### src/rtl/serial_link_pkg.sv
// Shared definitions for the single-bit serial link (transmit and receive ends).
package serial_link_pkg;

    typedef enum logic [2:0] {
        IDLE,
        START,
        DATA,
        PARITY,
        STOP
    } tx_state_t;

    localparam logic LINE_IDLE = 1'b1;
    localparam logic START_BIT = 1'b0;
    localparam logic STOP_BIT  = 1'b1;

endpackage

### src/rtl/serial_bit_tx_if.sv
// Valid/ready payload handshake between a producer and the serial transmitter.
interface serial_bit_tx_if #(
    parameter int unsigned DATA_BITS = 8
) ();

    logic [DATA_BITS-1:0] tx_data;
    logic                 tx_valid;
    logic                 tx_ready;

    modport master (
        output tx_data,
        output tx_valid,
        input  tx_ready
    );

    modport slave (
        input  tx_data,
        input  tx_valid,
        output tx_ready
    );

endinterface

### src/rtl/bit_period_timer.sv
// Loadable down-counter marking the last cycle of each serial bit period.
module bit_period_timer #(
    parameter int unsigned CLKS_PER_BIT = 4
) (
    input  logic clk,
    input  logic rst,
    input  logic restart,
    output logic period_end
);

    localparam int unsigned CntW = $clog2(CLKS_PER_BIT) + 1;
    localparam logic [CntW-1:0] Reload = CntW'(CLKS_PER_BIT - 1);

    logic [CntW-1:0] cnt_q, cnt_d;

    // Reloading at zero keeps consecutive periods seamless; restart aligns a new frame.
    always_comb begin
        cnt_d = cnt_q;
        if (restart || (cnt_q == '0)) begin
            cnt_d = Reload;
        end else begin
            cnt_d = cnt_q - CntW'(1);
        end
    end

    always_ff @(posedge clk) begin
        if (rst) begin
            cnt_q <= '0;
        end else begin
            cnt_q <= cnt_d;
        end
    end

    assign period_end = (cnt_q == '0);

endmodule

### src/rtl/serial_bit_tx.sv
// UART-style frame transmitter: start, LSB-first data, optional even parity, stop.
module serial_bit_tx #(
    parameter int unsigned CLKS_PER_BIT = 4,
    parameter int unsigned DATA_BITS    = 8,
    parameter int unsigned PARITY_EN    = 0
) (
    input  logic             clk,
    input  logic             rst,
    serial_bit_tx_if.slave   tx,
    output logic             tx_out,
    output logic             busy,
    output logic             frame_done
);

    import serial_link_pkg::*;

    localparam int unsigned IdxW = $clog2(DATA_BITS) + 1;
    localparam logic [IdxW-1:0] LastIdx = IdxW'(DATA_BITS - 1);

    tx_state_t            state_q, state_d;
    logic [DATA_BITS-1:0] shift_q, shift_d;
    logic [IdxW-1:0]      idx_q, idx_d;
    logic                 parity_q, parity_d;
    logic                 tx_out_q, tx_out_d;
    logic                 ready_q, ready_d;
    logic                 busy_q, busy_d;
    logic                 done_q, done_d;
    logic                 accept;
    logic                 period_end;

    assign accept = tx.tx_valid && ready_q;

    bit_period_timer #(
        .CLKS_PER_BIT(CLKS_PER_BIT)
    ) u_timer (
        .clk        (clk),
        .rst        (rst),
        .restart    (accept),
        .period_end (period_end)
    );

    always_comb begin
        state_d  = state_q;
        shift_d  = shift_q;
        idx_d    = idx_q;
        parity_d = parity_q;
        done_d   = 1'b0;

        case (state_q)
            IDLE: begin
                if (accept) begin
                    state_d  = START;
                    shift_d  = tx.tx_data;
                    parity_d = ^tx.tx_data;
                    idx_d    = '0;
                end
            end
            START: begin
                if (period_end) state_d = DATA;
            end
            DATA: begin
                if (period_end) begin
                    shift_d = shift_q >> 1;
                    if (idx_q == LastIdx) begin
                        state_d = (PARITY_EN != 0) ? PARITY : STOP;
                    end else begin
                        idx_d = idx_q + IdxW'(1);
                    end
                end
            end
            PARITY: begin
                if (period_end) state_d = STOP;
            end
            STOP: begin
                if (period_end) begin
                    state_d = IDLE;
                    done_d  = 1'b1;
                end
            end
            default: state_d = IDLE;
        endcase

        // Outputs are decoded from the next state so the registered copies line up with state_q.
        case (state_d)
            START:   tx_out_d = START_BIT;
            DATA:    tx_out_d = shift_d[0];
            PARITY:  tx_out_d = parity_d;
            STOP:    tx_out_d = STOP_BIT;
            default: tx_out_d = LINE_IDLE;
        endcase
        busy_d  = (state_d != IDLE);
        ready_d = (state_d == IDLE);
    end

    always_ff @(posedge clk) begin
        if (rst) begin
            state_q  <= IDLE;
            shift_q  <= '0;
            idx_q    <= '0;
            parity_q <= 1'b0;
            tx_out_q <= LINE_IDLE;
            ready_q  <= 1'b1;
            busy_q   <= 1'b0;
            done_q   <= 1'b0;
        end else begin
            state_q  <= state_d;
            shift_q  <= shift_d;
            idx_q    <= idx_d;
            parity_q <= parity_d;
            tx_out_q <= tx_out_d;
            ready_q  <= ready_d;
            busy_q   <= busy_d;
            done_q   <= done_d;
        end
    end

    assign tx.tx_ready = ready_q;
    assign tx_out      = tx_out_q;
    assign busy        = busy_q;
    assign frame_done  = done_q;

endmodule
### src/flat_wrapper.sv
// flat-port wrapper written by rule: the top's interface ports become plain ports
module serial_bit_tx_flat import serial_link_pkg::*;
#(
    parameter int unsigned CLKS_PER_BIT = 4,
    parameter int unsigned DATA_BITS    = 8,
    parameter int unsigned PARITY_EN    = 0
)
  (clk, rst, tx_out, busy, frame_done, tx_tx_data, tx_tx_valid, tx_tx_ready);
  serial_bit_tx_if #(.DATA_BITS(DATA_BITS)) tx_i ();
  input  logic clk;
  input  logic rst;
  output logic tx_out;
  output logic busy;
  output logic frame_done;
  input wire logic [$bits(tx_i.tx_data)-1:0] tx_tx_data;
  input wire logic [$bits(tx_i.tx_valid)-1:0] tx_tx_valid;
  output wire logic [$bits(tx_i.tx_ready)-1:0] tx_tx_ready;
  assign tx_i.tx_data = tx_tx_data;
  assign tx_i.tx_valid = tx_tx_valid;
  assign tx_tx_ready = tx_i.tx_ready;
  serial_bit_tx #(.CLKS_PER_BIT(CLKS_PER_BIT), .DATA_BITS(DATA_BITS), .PARITY_EN(PARITY_EN)) u_core (.clk(clk), .rst(rst), .tx(tx_i), .tx_out(tx_out), .busy(busy), .frame_done(frame_done));
endmodule
### config.mk
export PLATFORM = ihp-sg13g2
export DESIGN_NAME = serial_bit_tx_flat
export DESIGN_NICKNAME = d
export VERILOG_FILES = /design/src/rtl/serial_link_pkg.sv /design/src/rtl/serial_bit_tx_if.sv /design/src/rtl/bit_period_timer.sv /design/src/rtl/serial_bit_tx.sv /design/src/flat_wrapper.sv
export SDC_FILE = /design/constraint.sdc
export NUM_CORES = 1
export LEC_CHECK = 0
export BUFFER_PORTS_ARGS = -buffer_cell sg13g2_buf_2
export CELL_PAD_IN_SITES_DETAIL_PLACEMENT = 0
export CELL_PAD_IN_SITES_GLOBAL_PLACEMENT = 1
export CORE_ASPECT_RATIO = 0.6
export CORE_MARGIN = 18
export CORE_UTILIZATION = 30
export CTS_CLUSTER_DIAMETER = 40
export DETAILED_ROUTE_END_ITERATION = 7
export GPL_ROUTABILITY_DRIVEN = 1
export GPL_TIMING_DRIVEN = 0
export HOLD_SLACK_MARGIN = 0.03
export MAX_ROUTING_LAYER = Metal4
export PLACE_DENSITY_LB_ADDON = 0.1
export SLEW_MARGIN = 10
export SYNTH_ARGS = -nofsm -noshare
export SYNTH_HDL_FRONTEND = slang
export SYNTH_SLANG_ARGS = --single-unit
### constraint.sdc
create_clock -name clk -period 1.95 [get_ports clk]
set_input_delay 0.195 -clock clk [delete_from_list [all_inputs] [get_ports clk]]
set_output_delay 0.195 -clock clk [all_outputs]
set_load 0.1 [all_outputs]
### ihp-sg13g2_excerpts/config.mk
# Excerpt of ihp-sg13g2/config.mk
# A value set with ?= is a default, which the design's own settings replace.
export DONT_USE_CELLS += \
sg13g2_lgcp_1 \
sg13g2_sighold \
sg13g2_slgcp_1 \
sg13g2_dfrbp_2
export IO_PLACER_V ?= Metal2
export IO_PLACER_H ?= Metal3
export CORE_MARGIN ?= 17.5
export PLACE_DENSITY ?= 0.65
export MIN_ROUTING_LAYER    ?= Metal2
export MAX_ROUTING_LAYER    ?= Metal5
### ihp-sg13g2_excerpts/tech.lef
# Excerpt of ihp-sg13g2/lef/sg13g2_tech.lef
LAYER Metal1
  TYPE ROUTING ;
  DIRECTION HORIZONTAL ;
  PITCH 0.42 ;
  WIDTH 0.16 ;
END Metal1
LAYER Metal2
  TYPE ROUTING ;
  DIRECTION VERTICAL ;
  PITCH 0.48 ;
  WIDTH 0.20 ;
END Metal2
LAYER Metal3
  TYPE ROUTING ;
  DIRECTION HORIZONTAL ;
  PITCH 0.42 ;
  WIDTH 0.20 ;
END Metal3
LAYER Metal4
  TYPE ROUTING ;
  DIRECTION VERTICAL ;
  PITCH 0.48 ;
  WIDTH 0.20 ;
END Metal4
LAYER Metal5
  TYPE ROUTING ;
  DIRECTION HORIZONTAL ;
  PITCH 0.42 ;
  WIDTH 0.20 ;
END Metal5
# Excerpt of ihp-sg13g2/lef/sg13g2_stdcell.lef
SITE CoreSite
  CLASS CORE ;
  SIZE 0.48 BY 3.78 ;
END CoreSite
### ihp-sg13g2_excerpts/setRC.tcl
# Excerpt of ihp-sg13g2/setRC.tcl
# kohm/um and pF/um, for estimates until the routed wires are extracted.
set_layer_rc -layer Metal2 -resistance 2.53519E-03 -capacitance 1.69121E-04
set_layer_rc -layer Metal3 -resistance 1.54329E-03 -capacitance 1.82832E-04
set_layer_rc -layer Metal4 -resistance 6.31424E-04 -capacitance 1.66454E-04
set_layer_rc -layer Metal5 -resistance 6.84051E-04 -capacitance 8.57431E-05
set_wire_rc -signal -resistance 2.07259E-03 -capacitance 1.73072E-04
set_wire_rc -clock -resistance 2.48603E-03 -capacitance 1.44812E-04
### ihp-sg13g2_excerpts/cells.lib
/* Excerpt of the cell library that the flow read, with its values unchanged. It holds, for a
   selection of cell families, the type with the most instances after synthesis of run 1. Some cells
   of the worst setup path after synthesis of run 1 are included. Delay tables are given for some
   arcs of that path, cut to the rows and columns near its slews and loads. Where several tables fit
   an arc's edges, the slowest sets its delay; tables that set no delay on this path are left out.
   The other tables are samples, cut to their first index points. Everything else is left out. */
/* ihp-sg13g2/lib/sg13g2_stdcell_typ_1p20V_25C.lib */
library (sg13g2_stdcell_typ_1p20V_25C) {
  delay_model : table_lookup;
  capacitive_load_unit (1,pf);
  leakage_power_unit : "1pW";
  time_unit : "1ns";
  voltage_unit : "1V";
  input_threshold_pct_fall : 50;
  input_threshold_pct_rise : 50;
  nom_temperature : 25;
  nom_voltage : 1.2;
  output_threshold_pct_fall : 50;
  output_threshold_pct_rise : 50;
  slew_lower_threshold_pct_fall : 20;
  slew_lower_threshold_pct_rise : 20;
  slew_upper_threshold_pct_fall : 80;
  slew_upper_threshold_pct_rise : 80;
  operating_conditions (sg13g2_stdcell_typ_1p20V_25C) {
    process : 1;
    temperature : 25;
    voltage : 1.2;
  }
  power_lut_template (POWER_7x7ds1) {
    variable_1 : input_transition_time;
    variable_2 : total_output_net_capacitance;
  }
  lu_table_template (TIMING_DELAY_7x7ds1) {
    variable_1 : input_net_transition;
    variable_2 : total_output_net_capacitance;
  }
  power_lut_template (passive_POWER_7x1ds1) {
    variable_1 : input_transition_time;
  }
  cell (sg13g2_a21oi_1) {
    area : 9.072;
    cell_leakage_power : 114.477;
    pin (Y) {
      direction : "output";
      function : "!((A1*A2)+B1)";
      internal_power () {
        related_pin : "B1";
        rise_power (POWER_7x7ds1) {
          index_1 ("0.0186, 0.0966, 0.174");
          index_2 ("0.001, 0.0234");
          values ( \
            "0.00220478, 0.00264468", \
            "0.00214634, 0.00240001", \
            "0.00229774, 0.00232475" \
          );
        }
      }
    }
    pin (A1) {
      direction : "input";
      capacitance : 0.00301392;
    }
    pin (A2) {
      direction : "input";
      capacitance : 0.00304949;
    }
    pin (B1) {
      direction : "input";
      capacitance : 0.00287829;
    }
  }
  cell (sg13g2_a221oi_1) {
    area : 14.5152;
    pin (Y) {
      direction : "output";
      function : "!((A1*A2)+(B1*B2)+C1)";
      timing () {
        related_pin : "A2";
        timing_sense : negative_unate;
        timing_type : combinational;
        when : "(A1 * B1 * !B2 * !C1)";
        cell_rise (TIMING_DELAY_7x7ds1) {
          index_1 ("0.0186, 0.0966");
          index_2 ("0.001, 0.0234");
          values ( \
            "0.118621, 0.318279", \
            "0.148888, 0.349803" \
          );
        }
      }
    }
    pin (A1) {
      direction : "input";
      capacitance : 0.00296655;
    }
    pin (A2) {
      direction : "input";
      capacitance : 0.00300247;
    }
    pin (B1) {
      direction : "input";
      capacitance : 0.00292453;
    }
    pin (B2) {
      direction : "input";
      capacitance : 0.00302059;
    }
    pin (C1) {
      direction : "input";
      capacitance : 0.0028559;
    }
  }
  cell (sg13g2_dfrbpq_1) {
    area : 48.9888;
    cell_leakage_power : 510.516;
    pin (Q) {
      direction : "output";
      function : "IQ";
      timing () {
        related_pin : "CLK";
        timing_sense : non_unate;
        timing_type : rising_edge;
        cell_rise (TIMING_DELAY_7x7ds1) {
          index_1 ("0.0186, 0.0966");
          index_2 ("0.0648, 0.108");
          values ( \
            "0.336742, 0.456284", \
            "0.374646, 0.494267" \
          );
        }
      }
    }
    pin (CLK) {
      direction : "input";
      capacitance : 0.00276968;
      internal_power () {
        rise_power (passive_POWER_7x1ds1) {
          index_1 ("0.0186, 0.0966, 0.174");
          values ( \
            "0.0110468, 0.0106605, 0.0106869" \
          );
        }
      }
    }
    pin (D) {
      direction : "input";
      capacitance : 0.00141962;
    }
    pin (RESET_B) {
      direction : "input";
      capacitance : 0.00508666;
    }
    ff (IQ,IQN) {
      clear : "RESET_B'";
      clocked_on : "CLK";
      next_state : "D";
    }
  }
  cell (sg13g2_inv_1) {
    area : 5.4432;
    cell_leakage_power : 63.0032;
    pin (Y) {
      direction : "output";
      function : "!(A)";
    }
    pin (A) {
      direction : "input";
      capacitance : 0.00286745;
    }
  }
  cell (sg13g2_nand2_1) {
    area : 7.2576;
    cell_leakage_power : 81.2456;
    pin (Y) {
      direction : "output";
      function : "!(A*B)";
      timing () {
        related_pin : "B";
        timing_sense : negative_unate;
        timing_type : combinational;
        cell_fall (TIMING_DELAY_7x7ds1) {
          index_1 ("0.174, 0.3294, 0.6408");
          index_2 ("0.001, 0.0234");
          values ( \
            "0.0739712, 0.196359", \
            "0.0923331, 0.247586", \
            "0.116725, 0.327295" \
          );
        }
      }
    }
    pin (A) {
      direction : "input";
      capacitance : 0.00288593;
    }
    pin (B) {
      direction : "input";
      capacitance : 0.00297812;
    }
  }
  cell (sg13g2_or4_2) {
    area : 16.3296;
    pin (X) {
      direction : "output";
      function : "(A+B+C+D)";
      timing () {
        related_pin : "D";
        timing_sense : positive_unate;
        timing_type : combinational;
        cell_fall (TIMING_DELAY_7x7ds1) {
          index_1 ("0.0966, 0.174, 0.3294");
          index_2 ("0.001, 0.0468");
          values ( \
            "0.212708, 0.317836", \
            "0.239482, 0.344936", \
            "0.286299, 0.392996" \
          );
        }
      }
    }
    pin (A) {
      direction : "input";
      capacitance : 0.00256792;
    }
    pin (B) {
      direction : "input";
      capacitance : 0.00249513;
    }
    pin (C) {
      direction : "input";
      capacitance : 0.0024635;
    }
    pin (D) {
      direction : "input";
      capacitance : 0.00237806;
    }
  }
  cell (sg13g2_xnor2_1) {
    area : 14.5152;
    cell_leakage_power : 194.767;
    pin (Y) {
      direction : "output";
      function : "!(A^B)";
    }
    pin (A) {
      direction : "input";
      capacitance : 0.00562179;
    }
    pin (B) {
      direction : "input";
      capacitance : 0.00508831;
    }
  }
}
Yosys cells after proc, flatten, opt, wreduce, memory -nomap -nowiden
Cells that the tools add are included.
{ "classes": {"addsub": 2, "mul": 0, "div_mod_pow": 0, "magnitude_cmp": 0, "eq_ne": 11, "shift": 0, "mux": 19, "bitwise": 1, "n_reduce_logical": 12} }
{ "op_table": {"columns": ["op", "n"], "rows": [
  ["$mux W3", 6],
  ["$mux W8", 2],
  ["$pmux W8 S2", 1],
  ["$pmux W3 S5", 1],
  ["$eq A3 B2 Y1 const B", 4],
  ["$mux W4", 3],
  ["$logic_not A3 Y1", 3],
  ["$pmux W4 S2", 1],
  ["$reduce_xor A8 Y1", 1],
  ["$eq A3 B1 Y1 const B", 2],
  ["$add A4 B1 Y4 const B", 1],
  ["$eq A4 B3 Y1 const B", 1],
  ["$ne A2 B2 Y1 const B", 2],
  ["$reduce_and A4 Y1", 1],
  ["$reduce_or A2 Y1", 2],
  ["$eq A3 B3 Y1 const B", 1],
  ["$mux W1", 3],
  ["$pmux W1 S3", 1],
  ["$reduce_and A3 Y1", 1],
  ["$reduce_bool A3 Y1", 1],
  ["$sub A3 B1 Y3 const B", 1],
  ["$mux W2", 1],
  ["$ne A2 B1 Y1 const B", 1],
  ["$reduce_bool A2 Y1", 1],
  ["3 further kinds", 3]
]} }
{ "word_totals": {"ff_bits": 23, "latchBits": 0, "ram_bits": 0, "rom_bits": 0, "input_bits": 11, "output_inout_bits": 4, "mem_count": 0} }

Depth between registers and ports, before layout
Gate-level depths: netlist of run 1.
{ "depth": {"depth_word": 6, "mapped_depth": 6} }

Modules after synthesis
Synthesis of run 1 repeated with hierarchy kept, for this count alone.
{ "unflattened": {"cells_unflattened": 123, "hier_area_um2": 2195.2} }
{ "modules_own_cells": {"columns": ["module", "n_inst", "cells_per_inst", "area_per_inst_um2", "seq_area_each_um2"], "rows": [
  ["serial_bit_tx", 1, 111, 1959.3, 979.8],
  ["bit_period_timer", 1, 12, 235.9, 147.0]
]} }

Worst setup path after synthesis of run 1
Ideal clock, no wire load.
{ "synth_path": {"kind": "reg-to-reg", "start": "register u_core.ready_q, in the netlist u_core.tx.tx_ready", "end": "register u_core.idx_q[1]", "setup_ns": 0.125, "arrival_time_ns": 1.272, "required_ns": 1.825, "setup_slack_ns": 0.553, "stages_incl_launch_ff": 6, "path_buffers": 0, "path_cell_list": "dfrbpq_1 > nand2_1 > or4_2 > a221oi_1 > xnor2_1 > nor3_1"} }
{ "synth_between": {"elab_chain_cells": 3} }
{ "synth_rtl": {"columns": ["element", "line_no", "source"], "rows": [
  ["start: declaration", "serial_bit_tx.sv:25", "logic ready_q, ready_d;"],
  ["start signal: assignment", "serial_bit_tx.sv:111", "ready_q <= ready_d;"],
  ["$logic_and A1 B1 Y1", "serial_bit_tx.sv:31", "assign accept = tx.tx_valid && ready_q;"],
  ["$ne A2 B2 Y1 (no line)", null, null],
  ["$reduce_and A4 Y1 (no line)", null, null],
  ["end signal: assignment", "serial_bit_tx.sv:108", "idx_q <= idx_d;"],
  ["end: declaration", "serial_bit_tx.sv:22", "logic [IdxW-1:0] idx_q, idx_d;"]
]} }
Every way passes these cells.
A chain may end at the register's enable or synchronous reset.

Worst setup path after layout of run 1
{ "layout_path": {"start": "register u_core.state_q[2]", "end": "register u_core.tx_out_q, in the netlist u_core.tx_out"} }
{ "layout_between": {"elab_chain_cells": 5} }
{ "layout_rtl": {"columns": ["element", "line_no", "source"], "rows": [
  ["start: declaration", "serial_bit_tx.sv:20", "tx_state_t state_q, state_d;"],
  ["start signal: assignment", "serial_bit_tx.sv:106", "state_q <= state_d;"],
  ["$mux W3", "serial_bit_tx.sv:64", "if (idx_q == LastIdx) begin"],
  ["$mux W3", "serial_bit_tx.sv:62", "if (period_end) begin"],
  ["$pmux W3 S5", "serial_bit_tx.sv:49", "case (state_q)"],
  ["$eq A3 B2 Y1 or $eq A3 B1 Y1 (tied branches)", "serial_bit_tx.sv:84", "case (state_d)"],
  ["$pmux W1 S3 *", "serial_bit_tx.sv:84", null],
  ["end signal: assignment", "serial_bit_tx.sv:110", "tx_out_q <= tx_out_d;"],
  ["end: declaration", "serial_bit_tx.sv:24", "logic tx_out_q, tx_out_d;"]
]} }
Mark *: on every way between the ends. The rest lies on a longest branch, timed or not.

The excerpt's cells in the synthesized netlist of run 1
{ "synth_cell_usage": {"columns": ["cell", "n", "area_um2"], "rows": [
  ["dfrbpq_1", 23, 1126.7],
  ["a21oi_1", 17, 154.2],
  ["nand2_1", 12, 87.1],
  ["xnor2_1", 8, 116.1],
  ["inv_1", 6, 32.7],
  ["a221oi_1", 2, 29.0],
  ["or4_2", 1, 16.3],
  ["other types (24)", 52, 562.2],
  ["all cells", 121, 2124.4]
]} }

Worst setup path after synthesis of run 1, arc by arc
Ideal clock, no wire load.
{ "synth_path_start": {"kind": "reg-to-reg", "launch_clock_arrival_ns": 0.0000} }
{ "synth_arcs": {"columns": ["cell", "pins", "edge_in_out", "input_slew_ns", "load_pF", "cell_delay_ns", "t_out_ns"], "rows": [
  ["dfrbpq_1", "CLK -> Q", "rise -> rise", 0.0000, 0.1031, 0.4337, 0.4337],
  ["nand2_1", "B -> Y", "rise -> fall", 0.4226, 0.0195, 0.2416, 0.6753],
  ["or4_2", "D -> X", "fall -> fall", 0.1726, 0.0119, 0.2640, 0.9393],
  ["a221oi_1", "A2 -> Y", "fall -> rise", 0.0680, 0.0051, 0.1746, 1.1139],
  ["xnor2_1", "B -> Y", "rise -> rise", 0.1340, 0.0030, 0.1167, 1.2306],
  ["nor3_1", "C -> Y", "rise -> fall", 0.0740, 0.0014, 0.0419, 1.2725]
]} }
{ "synth_capture": {"arrival_time_ns": 1.2725, "required_ns": 1.8250, "setup_slack_ns": 0.5526} }

==> PnR_summary.wiki, run 1 <==
{| class="wikitable"
! Metric !! Value
|-
| Top FF cell, synth || sg13g2_dfrbpq_1
|-
| Category of the critical setup timing path || reg -> reg
|-
| Kind of end point of the critical path || flip-flop
|-
| Largest stage delay on the critical path || 0.30 ns
|-
| Startpoint type of the worst setup path || flip-flop
|-
| Pleak || 285 nW
|-
| Worst R2R Start || u_core.state_q[2]
|-
| Global Route Usage Sum || 0.0504
|-
| I/O pin count || 15
|-
| Total power of the final layout || 1.03 mW
|-
| Number of iterations in the first detailed-routing pass || 4
|-
| Max IR drop VDD || 3.32 mV
|-
| Syn Inst Count || 121
|-
| Die boundary width || 145 µm
|-
| FMAX || 630 MHz
|-
| Layout overhead on the synthesized area || 18.9%
|-
| Antenna violations before repair || 0
|-
| Max-capacitance violation count || 0
|-
| Seq cells post-synth || 23
|-
| Floorplan row count || 17
|-
| Residual overflow from global routing || 0
|-
| Total length of routed wires || 3660 µm
|-
| Clock transition at path regs || 0.04 ns
|-
| Num CTS Buffers || 5
|-
| IO Port Bufs || 14
|-
| Well-tap cell count || 0
|-
| Launch point of the worst hold path || tx_tx_data[7]
|-
| Sum Neg Setup Slack || 0 ns
|-
| Pwr Density || 407 nW/µm²
|-
| Crit path launch || u_core.state_q[2]
|-
| Root buffer cell || sg13g2_buf_4
|-
| Number of global-route vias before repair || 990
|-
| Count of inserted antenna diode cells || 0
|-
| Final worst hold slack || 0.217 ns
|-
| Maximum clock insertion buffer count || 2
|-
| Final Hold Fails || 0
|-
| Sequential share of the synthesized area || 0.530
|-
| Setup repair after global routing missed its margin || no
|-
| Transition at the pin with the smallest max-transition slack || 0.334 ns
|-
| Data arrival, critical path || 1.66 ns
|-
| Source-to-sink clock delay at the later pin of the worst-skew pair || 0.19 ns
|-
| Series of cell instances along the critical path || buf_8, buf_1, nand2b_2, nor3_2, nor2_2, buf_1, a221oi_1, o21ai_1
|-
| Largest clock skew in the final design || 0.00538 ns
|-
| Number of nets at the end of the flow || 180
|-
| Number of warnings printed during yosys synthesis || 1
|-
| Total Die Area || 14600 µm²
|-
| H-tree Lvls || 2
|-
| Vertical die dimension || 101 µm
|-
| Detailed Route Iter0 Violations || 42
|-
| Crit Path Max Fanout || 8
|-
| Post-route antenna net violation count || 0
|-
| Starting density of the core || 0.306
|-
| Final critical delay including setup and external delays || 1.59 ns
|-
| Relative max-transition margin || 0.867
|-
| Hold/Removal Path Class || in -> reg
|-
| Placeable core region || 6940 µm²
|-
| Endpoints failing setup || 0
|-
| Cell Area, Synth || 2120 µm²
|-
| Post-CTS Setup Repair Bufs || 0
|-
| Fill cell count || 447
|-
| Commonest cells after routing, fill and taps aside || sg13g2_dfrbpq_1, sg13g2_tiehi, sg13g2_a21oi_1
|-
| Global-route wire length before repair || 5870 µm
|-
| Run status || completed
|-
| Number of max-slew violations in the final report || 0
|-
| Mean instance size in the synthesized netlist || 17.6 µm²
|-
| Most used cell, CP || sg13g2_buf_1
|-
| CP Buf/Inv Count || 3
|-
| Detail-routed net length per standard cell || 21.8 µm
|-
| Max-fanout violation count || 0
|-
| Vias per Instance || 5.49
|-
| Cell with the largest stage delay on the worst path || sg13g2_nor3_2
|-
| Family with the most delay on the worst path || simple AND/OR/NAND/NOR gates
|-
| Gp weighted congestion || 0.559
|-
| Resize count post-CTS || 0
|-
| Total number of vias || 923
|-
| DRC Markers || 0
|-
| CTS tree || done
|-
| Clock net sink count || 23
|-
| Count of cell types in the netlist || 31
|-
| CTS Hold Bufs || 0
|-
| Post-route clock period utilization || 0.814
|-
| Post-route core utilization || 0.364
|-
| Maximum number of pins on one net before global-route repair || 9
|-
| Share of post-route cells with drive strength above 1 || 0.173
|-
| Critical Path RT || 2.02 ns
|-
| Total half-perimeter wirelength after legalization and detailed placement || 2880 µm
|}
[final cells by class]
| class | count | area, µm² | area share |
|---|---|---|---|
| Sequential cell | 23 | 1130 | 0.446 |
| Multi-Input combinational cell | 86 | 891 | 0.353 |
| Tie cell | 23 | 167 | 0.0661 |
| Timing Repair Buffer | 19 | 163 | 0.0647 |
| Clock buffer | 5 | 72.6 | 0.0287 |
| Buffer | 5 | 67.1 | 0.0266 |
| Inverter | 6 | 32.7 | 0.0129 |
| Clock inverter | 1 | 5.44 | 0.00216 |
[Yosys cell counts (2+ instances only)]
library cell     number  area (µm²)
sg13g2_a21o_1         2        25.4
sg13g2_a21oi_1       17         154
sg13g2_a221oi_1       2        29.0
sg13g2_a22oi_1        8        86.8
sg13g2_and2_1         3        27.2
sg13g2_buf_1          2        14.5
sg13g2_buf_4          2        29.0
sg13g2_dfrbpq_1      23        1130
sg13g2_inv_1          6        32.7
sg13g2_nand2_1       12        87.1
sg13g2_nand3_1        5        45.4
sg13g2_nor2_1         4        29.0
sg13g2_nor2_2         2        21.8
sg13g2_nor3_1         5        45.4
sg13g2_o21ai_1        5        45.4
sg13g2_xnor2_1        8         116
[registers in the layout, summed over array words and instances, names as in the netlist]
name / flops
u_core.busy: 1
u_core.frame_done: 1
u_core.idx_q: 4
u_core.parity_q: 1
u_core.shift_q: 8
u_core.state_q: 3
u_core.tx.tx_ready: 1
u_core.tx_out: 1
u_core.u_timer.cnt_q: 3
[path summary, 6_finish.rpt]
check                                          endpoint  slack, ns  cells past startpoint
worst min-delay path                  u_core.shift_q[7]       0.22                      3
worst max register to register            u_core.tx_out       0.36                      8
worst min register to register  u_core.u_timer.cnt_q[2]       0.29                      2
worst max-delay path                      u_core.tx_out       0.36                      8
[per-layer routing]
layer | GRT usage | wire, µm | up-vias | part of all wire
Metal5 | - | 0 | - | 0
Metal2 | 0.0771 | 1800 | 402 | 0.49
Metal3 | 0.0682 | 1840 | 4 | 0.50
Metal1 | - | - | 517 | -
Metal4 | 0 | 17 | 0 | 0.0046
[worst register-to-register path, stage delays in order (launching register included)]
cell and delay (ns):
sg13g2_dfrbpq_1 0.19, sg13g2_buf_8 0.08, sg13g2_buf_1 0.13, sg13g2_nand2b_2 0.16, sg13g2_nor3_2 0.30, sg13g2_nor2_2 0.12, sg13g2_buf_1 0.19, sg13g2_a221oi_1 0.21
sg13g2_o21ai_1 0.10
[kinds of logic after synthesis]
family	count (synthesis)	share of synthesized area
AO/OA/AOI/OAI	34	0.160
XOR/XNOR	9	0.0615
buffers and inverters	11	0.0470
flip-flops	23	0.530
other	1	0.00342
AND/OR/NAND/NOR	43	0.197
[power breakdown]
group | switching (mW) | total, mW | internal (mW)
Sequential | 0.0116 | 0.686 | 0.674
Clock | 0.102 | 0.199 | 0.0961
Combinational | 0.0947 | 0.143 | 0.0481
[stage by stage]
stage / setup WS [ns] / std cells / cell area [µm²]
global placement: 0.572 / 157 / 2410
finish: 0.363 / 168 / 2530
global route: 0.211 / 168 / 2530
floorplan: 0.553 / 143 / 2280
CTS: 0.371 / 168 / 2530
detailed placement: 0.388 / 162 / 2450
(Power assumes the default switching activity.)
==> run 2: changes to the inputs <==
==> constraint.sdc (replaced) <==
create_clock -name clk -period 1.6 [get_ports clk]
set_input_delay 0.16 -clock clk [delete_from_list [all_inputs] [get_ports clk]]
set_output_delay 0.16 -clock clk [all_outputs]
set_load 0.1 [all_outputs]
==> PnR_summary.wiki, run 2 (synthesis results as in run 1) <==
{| class="wikitable"
! Metric !! Value
|-
| Cell with the largest stage delay on the worst path || sg13g2_a221oi_1
|-
| Category of the critical setup timing path || reg -> reg
|-
| Num CTS Buffers || 5
|-
| Total Die Area || 14600 µm²
|-
| Sum Neg Setup Slack || 0 ns
|-
| Residual overflow from global routing || 0
|-
| Total number of vias || 945
|-
| Clock net sink count || 23
|-
| Pleak || 284 nW
|-
| Number of nets at the end of the flow || 183
|-
| Total power of the final layout || 1.25 mW
|-
| Largest reg by FF count || u_core.shift_q
|-
| CTS Hold Bufs || 0
|-
| IO Port Bufs || 14
|-
| Maximum clock insertion buffer count || 2
|-
| H-tree Lvls || 2
|-
| Transition at the pin with the smallest max-transition slack || 0.309 ns
|-
| Startpoint type of the worst setup path || flip-flop
|-
| Critical Path RT || 1.67 ns
|-
| FMAX || 694 MHz
|-
| Root buffer cell || sg13g2_buf_4
|-
| Largest clock skew in the final design || 0.00580 ns
|-
| Number of flip-flops in the largest register || 8
|-
| Max IR drop VDD || 4.85 mV
|-
| Relative max-transition margin || 0.877
|-
| I/O pin count || 15
|-
| Data arrival, critical path || 1.51 ns
|-
| Final Hold Fails || 0
|-
| DRC Markers || 0
|-
| Max-capacitance violation count || 0
|-
| Clock transition at path regs || 0.04 ns
|-
| Maximum number of pins on one net before global-route repair || 9
|-
| Vertical die dimension || 101 µm
|-
| Total half-perimeter wirelength after legalization and detailed placement || 2880 µm
|-
| Number of iterations in the first detailed-routing pass || 4
|-
| CTS tree || done
|-
| Setup repair after global routing missed its margin || no
|-
| Detailed Route Iter0 Violations || 45
|-
| Source-to-sink clock delay at the later pin of the worst-skew pair || 0.19 ns
|-
| Global Route Usage Sum || 0.0504
|-
| Starting density of the core || 0.306
|-
| Total length of routed wires || 3690 µm
|-
| Kind of end point of the critical path || flip-flop
|-
| Layout overhead on the synthesized area || 20.7%
|-
| Number of max-slew violations in the final report || 0
|-
| Crit Path Max Fanout || 8
|-
| Commonest cells after routing, fill and taps aside || sg13g2_dfrbpq_1, sg13g2_tiehi, sg13g2_a21oi_1
|-
| Count of inserted antenna diode cells || 0
|-
| Endpoints failing setup || 0
|-
| Gp weighted congestion || 0.559
|-
| Pwr Density || 489 nW/µm²
|-
| Final critical delay including setup and external delays || 1.44 ns
|-
| Number of global-route vias before repair || 990
|-
| Regs by FF count || u_core.shift_q x8, u_core.idx_q x4
|-
| Largest stage delay on the critical path || 0.21 ns
|-
| Share of post-route cells with drive strength above 1 || 0.175
|-
| Max-fanout violation count || 0
|-
| Well-tap cell count || 0
|-
| Floorplan row count || 17
|-
| Post-route clock period utilization || 0.900
|-
| Hold/Removal Path Class || in -> reg
|-
| Resize count post-CTS || 0
|-
| Global-route wire length before repair || 5870 µm
|-
| Run status || completed
|-
| Post-route antenna net violation count || 0
|-
| Die boundary width || 145 µm
|-
| Placeable core region || 6940 µm²
|-
| Series of cell instances along the critical path || buf_8, buf_1, nand2b_2, nor3_2, buf_8, nor2_2, buf_1, a221oi_1, o21ai_1
|-
| Vias per Instance || 5.53
|-
| Antenna violations before repair || 0
|-
| Detail-routed net length per standard cell || 21.6 µm
|}
==> run 2: timing repair <==
item | CTS | global route
endpoints found under the setup margin | 0 | 3
hold endpoints to repair | 0 | 0
setup buffers | 0 | 3
==> run 2: final timing paths <==
path	startpoint	endpoint	slack, ns	cells past startpoint
worst min register to register	u_core.u_timer.cnt_q[2]	u_core.u_timer.cnt_q[2]	0.29	2
worst max-delay path	u_core.state_q[2]	u_core.tx_out	0.16	9
worst max register to register	u_core.state_q[2]	u_core.tx_out	0.16	9
worst min-delay path	tx_tx_data[7]	u_core.shift_q[7]	0.18	3
==> run 2: layer usage <==
| layer | wire, µm | track usage | vias up | part of all wire |
|---|---|---|---|---|
| Metal1 | - | - | 523 | - |
| Metal2 | 1790 | 0.0771 | 414 | 0.49 |
| Metal3 | 1860 | 0.0682 | 8 | 0.50 |
| Metal4 | 37 | 0 | 0 | 0.010 |
| Metal5 | 0 | - | - | 0 |
==> run 2: critical path, delay by kind of cell (launching register included) <==
kind | cells | cell delay (ns)
simple gates | 3 | 0.33
compound gates | 2 | 0.31
buf+inv | 4 | 0.49
flops | 1 | 0.19
==> run 2: per-stage QoR <==
stage               cell area, µm²  cells   util  hold WS, ns  worst slack, ns
floorplan                     2280    143      -        0.262            0.203
global placement              2410    157  0.347        0.277            0.222
detailed placement            2450    162  0.353        0.279           0.0382
CTS                           2530    168  0.364        0.175           0.0211
global route                  2560    171  0.369        0.180           0.0335
finish                        2560    171  0.369        0.182            0.159
==> run 2: area by class of cell <==
| type | instances | area [µm²] |
|---|---|---|
| Buffer | 5 | 67.1 |
| Multi-Input combinational cell | 86 | 891 |
| Fill cell | 445 | 4380 |
| Timing Repair Buffer | 22 | 201 |
| Clock buffer | 5 | 72.6 |
| Tie cell | 23 | 167 |
| Clock inverter | 1 | 5.44 |
| Sequential cell | 23 | 1130 |
| Inverter | 6 | 32.7 |
==> run 2: report_power, final <==
part	internal, mW	switching (mW)
sequential	0.822	0.0140
combinational	0.0606	0.116
clock	0.117	0.125
